--- config.mk ---
export PLATFORM = asap7
export DESIGN_NAME = inst_queue
export DESIGN_NICKNAME = d
export VERILOG_FILES = /design/src/rtl/inst_queue_pkg.sv /design/src/rtl/inst_queue_compact.sv /design/src/rtl/inst_queue.sv
export SDC_FILE = /design/constraint.sdc
export NUM_CORES = 2
export LEC_CHECK = 0
export ABC_AREA = 1
export BUFFER_PORTS_ARGS = -buffer_cell BUFx2_ASAP7_75t_R
export CAP_MARGIN = 10
export CELL_PAD_IN_SITES_DETAIL_PLACEMENT = 1
export CELL_PAD_IN_SITES_GLOBAL_PLACEMENT = 1
export CORE_ASPECT_RATIO = 1.4
export CORE_MARGIN = 0.75
export CORE_UTILIZATION = 45
export CORNER = BC
export DETAILED_ROUTE_END_ITERATION = 16
export PLACE_DENSITY = 0.78
export SYNTH_ARGS = -nofsm -noshare
export SYNTH_HDL_FRONTEND = slang
export SYNTH_SLANG_ARGS = --single-unit
--- constraint.sdc ---
# times in ps, capacitances in fF
create_clock -name cpu_clk -period 840 [get_ports cpu_clk]
set_input_delay 252 -clock cpu_clk [delete_from_list [all_inputs] [get_ports cpu_clk]]
set_output_delay 252 -clock cpu_clk [all_outputs]
set_load 1 [all_outputs]
--- src/rtl/inst_queue_pkg.sv ---
// Shared definitions for the fetch-to-decode instruction queue: exception
// cause codes common with the pc stage and the packed entry layout.
package inst_queue_pkg;

  localparam int unsigned ECODE_W_DEFAULT = 7;

  // Fetch-side exception causes raised by the pc stage.
  typedef enum logic [ECODE_W_DEFAULT-1:0] {
    ECODE_INT  = 7'h00,
    ECODE_ADEF = 7'h08,
    ECODE_SYS  = 7'h0b,
    ECODE_BRK  = 7'h0c,
    ECODE_INE  = 7'h0d
  } ecode_e;

  // Packed entry layout, LSB first: pred_taken, is_exception, cause, inst, pc.
  localparam int unsigned PRED_LSB  = 0;
  localparam int unsigned EXC_LSB   = 1;
  localparam int unsigned CAUSE_LSB = 2;

  function automatic int unsigned entry_width(input int unsigned pc_w,
                                              input int unsigned inst_w,
                                              input int unsigned ecode_w);
    return pc_w + inst_w + ecode_w + 2;
  endfunction

endpackage

--- src/rtl/inst_queue_compact.sv ---
// Popcount of the fetch valid mask plus the compacted write offset of each
// slot (number of valid slots below it).
module inst_queue_compact #(
  parameter int unsigned FETCH_W = 2,
  parameter int unsigned OFF_W   = $clog2(FETCH_W + 1)
) (
  input  logic [FETCH_W-1:0]            valid,
  output logic [OFF_W-1:0]              n_valid,
  output logic [FETCH_W-1:0][OFF_W-1:0] offset
);

  logic [OFF_W-1:0] acc;

  // Running prefix count: each slot's offset is the count of valid slots before it.
  always_comb begin
    acc    = '0;
    offset = '0;
    for (int unsigned i = 0; i < FETCH_W; i++) begin
      offset[i] = acc;
      acc       = acc + OFF_W'(valid[i]);
    end
    n_valid = acc;
  end

endmodule

--- src/rtl/inst_queue.sv ---
// Multi-slot instruction queue between fetch and decode. Compacts up to
// FETCH_W valid fetch slots into a circular buffer and presents up to
// ISSUE_W oldest entries to decode with a prefix-ready handshake.
module inst_queue
  import inst_queue_pkg::*;
#(
  parameter int unsigned DEPTH   = 16,
  parameter int unsigned FETCH_W = 2,
  parameter int unsigned ISSUE_W = 2,
  parameter int unsigned PC_W    = 32,
  parameter int unsigned INST_W  = 32,
  parameter int unsigned ECODE_W = ECODE_W_DEFAULT
) (
  input  logic                         cpu_clk,
  input  logic                         cpu_rst,
  input  logic                         flush,
  input  logic                         pause,
  input  logic [FETCH_W-1:0]           in_valid,
  input  logic [FETCH_W*PC_W-1:0]      in_pc,
  input  logic [FETCH_W*INST_W-1:0]    in_inst,
  input  logic [FETCH_W-1:0]           in_is_exception,
  input  logic [FETCH_W*ECODE_W-1:0]   in_exception_cause,
  input  logic [FETCH_W-1:0]           in_pred_taken,
  output logic                         buffer_full,
  output logic [ISSUE_W-1:0]           out_valid,
  output logic [ISSUE_W*PC_W-1:0]      out_pc,
  output logic [ISSUE_W*INST_W-1:0]    out_inst,
  output logic [ISSUE_W-1:0]           out_is_exception,
  output logic [ISSUE_W*ECODE_W-1:0]   out_exception_cause,
  output logic [ISSUE_W-1:0]           out_pred_taken,
  input  logic [ISSUE_W-1:0]           out_ready,
  output logic [$clog2(DEPTH):0]       count
);

  localparam int unsigned AW       = $clog2(DEPTH);
  localparam int unsigned PW       = AW + 1;
  localparam int unsigned OFF_W    = $clog2(FETCH_W + 1);
  localparam int unsigned EW       = entry_width(PC_W, INST_W, ECODE_W);
  localparam int unsigned INST_LSB = CAUSE_LSB + ECODE_W;
  localparam int unsigned PC_LSB   = INST_LSB + INST_W;

  logic [EW-1:0]                  mem [DEPTH];
  logic [PW-1:0]                  wr_ptr, rd_ptr, occ, n_deq;
  logic [OFF_W-1:0]               n_enq;
  logic [FETCH_W-1:0][OFF_W-1:0]  slot_off;
  logic [FETCH_W-1:0][AW-1:0]     wr_idx;
  logic [ISSUE_W-1:0][AW-1:0]     rd_idx;
  logic                           accept;

  inst_queue_compact #(
    .FETCH_W (FETCH_W),
    .OFF_W   (OFF_W)
  ) u_compact (
    .valid   (in_valid),
    .n_valid (n_enq),
    .offset  (slot_off)
  );

  assign occ         = wr_ptr - rd_ptr;
  assign count       = occ;
  assign buffer_full = occ > PW'(DEPTH - FETCH_W);
  assign accept      = (|in_valid) & ~buffer_full & ~pause & ~flush;

  // Compacted write addresses: valid slots land on consecutive entries from wr_ptr.
  always_comb begin
    wr_idx = '0;
    for (int unsigned i = 0; i < FETCH_W; i++)
      wr_idx[i] = wr_ptr[AW-1:0] + AW'(slot_off[i]);
  end

  // Entry storage, written only for accepted valid slots (no reset needed).
  always_ff @(posedge cpu_clk) begin
    for (int unsigned i = 0; i < FETCH_W; i++) begin
      if (accept && in_valid[i])
        mem[wr_idx[i]] <= {in_pc[i*PC_W +: PC_W],
                           in_inst[i*INST_W +: INST_W],
                           in_exception_cause[i*ECODE_W +: ECODE_W],
                           in_is_exception[i],
                           in_pred_taken[i]};
    end
  end

  // Present the ISSUE_W oldest entries; pause/flush mask the valids.
  always_comb begin
    rd_idx              = '0;
    out_valid           = '0;
    out_pc              = '0;
    out_inst            = '0;
    out_is_exception    = '0;
    out_exception_cause = '0;
    out_pred_taken      = '0;
    for (int unsigned i = 0; i < ISSUE_W; i++) begin
      rd_idx[i]                                = rd_ptr[AW-1:0] + AW'(i);
      out_valid[i]                             = (occ > PW'(i)) & ~pause & ~flush;
      out_pc[i*PC_W +: PC_W]                   = mem[rd_idx[i]][PC_LSB +: PC_W];
      out_inst[i*INST_W +: INST_W]             = mem[rd_idx[i]][INST_LSB +: INST_W];
      out_exception_cause[i*ECODE_W +: ECODE_W] = mem[rd_idx[i]][CAUSE_LSB +: ECODE_W];
      out_is_exception[i]                      = mem[rd_idx[i]][EXC_LSB];
      out_pred_taken[i]                        = mem[rd_idx[i]][PRED_LSB];
    end
  end

  // Dequeue count is the leading run of accepted slots; ready after a gap is ignored.
  always_comb begin
    logic run;
    run   = 1'b1;
    n_deq = '0;
    for (int unsigned i = 0; i < ISSUE_W; i++) begin
      if (run && out_valid[i] && out_ready[i])
        n_deq = n_deq + PW'(1);
      else
        run = 1'b0;
    end
  end

  // Pointer update; flush wins over enqueue/dequeue, pause already zeroes n_deq.
  always_ff @(posedge cpu_clk or negedge cpu_rst) begin
    if (!cpu_rst) begin
      wr_ptr <= '0;
      rd_ptr <= '0;
    end else if (flush) begin
      wr_ptr <= '0;
      rd_ptr <= '0;
    end else begin
      if (accept)
        wr_ptr <= wr_ptr + PW'(n_enq);
      rd_ptr <= rd_ptr + n_deq;
    end
  end

endmodule

==> flow_metrics.py <==
metrics = {
    "outcome": {
        "status": "complete, but fails checks",
        "violations": "max-slew violations",
    },
    "cts": {
        "h-tree-depth": 2,
        "cts_tree": "built",
        "postCtsSetupBuffers": 0,
        "ctsLongestPathBuffers": 3,
        "cts-root-buf": "BUFx16f",
        "cts_hold_buf": 0,
        "clock_latency_ps": 86,
        "clock_sinks": 1178,
        "cts_resized": 0,
        "path_clk_slew_ps": 15,
        "cts_buffers": 61,
    },
    "timing": {
        "setup_viol_count_final": 0,
        "tightestPinTransition_ps": 383.8,
        "timing.final.crit_period_ps": 820.3,
        "slew_headroom_pct": -19.93,
        "whs_ps": 35.05,
        "fin_skew_ps": 10.74,
        "tns_ps": 0,
        "fmax_ghz": 1.219,
        "drv_slew": 247,
        "rsz0062_at_grt": "false",
        "hold_viol_final": 0,
        "fin_crit_sh_pct": 97.65,
    },
    "worst_setup_path": {
        "max_stage_delay_ps": 83,
        "crit_slowest_cell": "DFFASRHQNx1",
        "worstPathArrival_ps": 568,
        "crit_buf_inv": 3,
        "critical-path-top-delay-family": "buffers and inverters",
        "end_kind": "output pin",
        "r2r_slack_ps": 188,
        "startpoint_type": "flip-flop",
        "r2r-end": "mem[3][30]",
        "rr_worst_depth": 18,
        "cp_common_cell": "AO21x1",
        "cp_max_fo": 108,
        "r2r_start": "rd_ptr[0]",
        "worst-setup-path-type": "flip-flop to output pin",
        "required_ps": 588,
        "crit_chain": "BUFx6f, BUFx6f, OR2x2, AO21x1, OA211x2, AO21x1, AO21x1, NAND2x1, BUFx2",
    },
    "die": {
        "start_util_pct": 45.14,
        "rows": 250,
        "fp.dieW_um": 49.82,
        "die_h_um": 69.15,
        "dieArea_mm2": 0.003445,
        "coreArea_mm2": 0.003259,
        "io_pins": 308,
    },
    "grt": {
        "first_global_vias": 110276,
        "grt_max_degree": 117,
        "grt_usage_pct": 19.42,
        "grt_pass1_wl_mm": 78.80,
        "grt_remaining_overflow": 0,
    },
    "logic_synthesis": {
        "synth-seq-cells": 1178,
        "yosysUniqueCellTypes": 41,
        "yosys.area.top_type": "DFFHQNx1",
        "yosysSeqAreaShare_pct": 23.41,
        "postSynthCellCount": 12126,
        "synth_top_area_share_pct": 23.15,
        "synthArstFlopShare_pct": 0.8489,
        "synthTopCellsByArea": "DFFHQNx1, NAND3x1, OAI21x1",
        "syn_area_mm2": 0.001471,
        "ys.flop_type": "DFFHQNx1",
        "ys.warnings.count": 1,
        "avgSynthCellArea_um2": 0.1213,
    },
    "power_and_ir_drop": {
        "p_per_area_mw_per_mm2": 6358,
        "pwr-share-clk_pct": 21.9,
        "intPower_mw": 5.834,
        "max-vdd-ir-drop_mv": 2.688,
        "report.power.total_mw": 9.381,
        "combPwrFrac_pct": 40.9,
        "seqPwrFrac_pct": 37.2,
        "power.switching_mw": 3.546,
        "p_leak_nw": 970.5,
        "swShare_pct": 37.80,
    },
    "placed_design": {
        "io_buffer_count": 307,
        "dpl.hpwl_mm": 34.49,
        "gp_congestion": 0.6139,
        "dp.cells": 12043,
    },
    "layout": {
        "multi_input_area_um2": 959.9,
        "final_cell_mix": "NAND3x1, OAI21x1, AO21x1",
        "area_delta_synth_final_pct": 0.2945,
        "nFillCells": 20612,
        "diodes": 0,
        "fin_nets": 11639,
        "final_common_cell": "NAND3x1",
        "stdcell_count": 12156,
        "regArea_um2": 344.4,
        "drive_above_1_share_pct": 10.15,
    },
    "routing": {
        "vias_per_cell": 10.28,
        "drtIter0Drc": 2802,
        "postRouteAntennaNets": 0,
        "routed_wl_mm": 58.35,
        "drt-pass1-iter-count": 7,
        "wl_per_cell_um": 4.800,
        "vias": 124936,
        "drc": 0,
    },
    "hold_path": {
        "whs_endpoint": "mem[3][11]",
        "min-delay-start": "mem[3][11]",
        "hold_class": "flip-flop to flip-flop",
        "hold_depth": 1,
    },
    "run": {
        "max_cap_violations": 0,
    },
}
## layer usage
| layer | up-vias | wire length (um) | track usage, % | share of wire (%) |
|---|---|---|---|---|
| M7 | - | 54 | 0.1397 | 0.093 |
| M5 | 64 | 3018 | 6.115 | 5.2 |
| M2 | 70164 | 16480 | 39.39 | 28 |
| M6 | 15 | 52 | 0.01795 | 0.089 |
| M3 | 12875 | 28550 | 40.91 | 49 |
| M1 | 39941 | - | - | - |
| M4 | 1877 | 10200 | 7.986 | 17 |
## power groups by stage
stage | sequential (mW) | combinational [mW] | clock, mW
CTS | 3.48 | 3.78 | 2.03
floorplan | 3.47 | 3.15 | 0
detailed placement | 3.55 | 3.76 | 0
global route | 3.50 | 3.95 | 2.09
finish | 3.49 | 3.84 | 2.05
global placement | 3.54 | 3.71 | 0
## per-stage QoR
stage	setup slack, ps	utilization [%]	area, um2
after floorplan	262.8	-	1472
after global placement	161.1	44.19	1440
after detailed placement	156.1	44.20	1440
after CTS	48.33	45.26	1475
after global routing	31.69	45.28	1475
final	19.75	45.28	1475
## cell families after synthesis
| group | synth area share [%] |
|---|---|
| AND/OR/NAND/NOR | 32.27 |
| buffers and inverters | 11.62 |
| adder cells (fa/ha/maj) | 0.04163 |
| XOR/XNOR | 0.1427 |
| AO/OA/AOI/OAI | 32.51 |
| other | 0.002973 |
| flip-flops | 23.41 |
## synthesized netlist by cell type (220+ instances only)
cell / number
NOR2x1: 443
DFFHQNx1: 1168
OAI21x1: 1634
AO21x1: 1351
BUFx2: 1013
NAND2x1: 1332
AND4x1: 220
BUFx3: 242
AOI21x1: 523
NAND3x1: 1691
AOI22x1: 287
INVx1: 1308
## flip-flops by register name, indices dropped and copies added (netlist names)
name    flops
rd_ptr      5
wr_ptr      5
mem      1168
## worst max path at each step
stage | depth (start not counted) | from | slack, ps | end
2_1_floorplan | 4 | flush | 263 | out_valid[0]
3_3_place_gp | 8 | rd_ptr[1] | 161 | out_pc[59]
3_5_place_dp | 7 | rd_ptr[1] | 156 | out_pc[55]
4_1_cts | 7 | rd_ptr[1] | 48 | out_pc[55]
5_1_grt | 7 | rd_ptr[1] | 32 | out_pc[55]
6_report | 9 | rd_ptr[1] | 20 | out_pc[46]
## area by class of cell
cell class,instances,share of cell area (%)
inverter,1312,3.920
sequential,1178,23.34
multi-input combinational,8285,65.06
clock buffer,106,2.309
tap,626,1.237
timing repair buffer,634,4.064
clock inverter,5,0.03854
tie,10,0.02965
(Power assumes the default switching activity.)
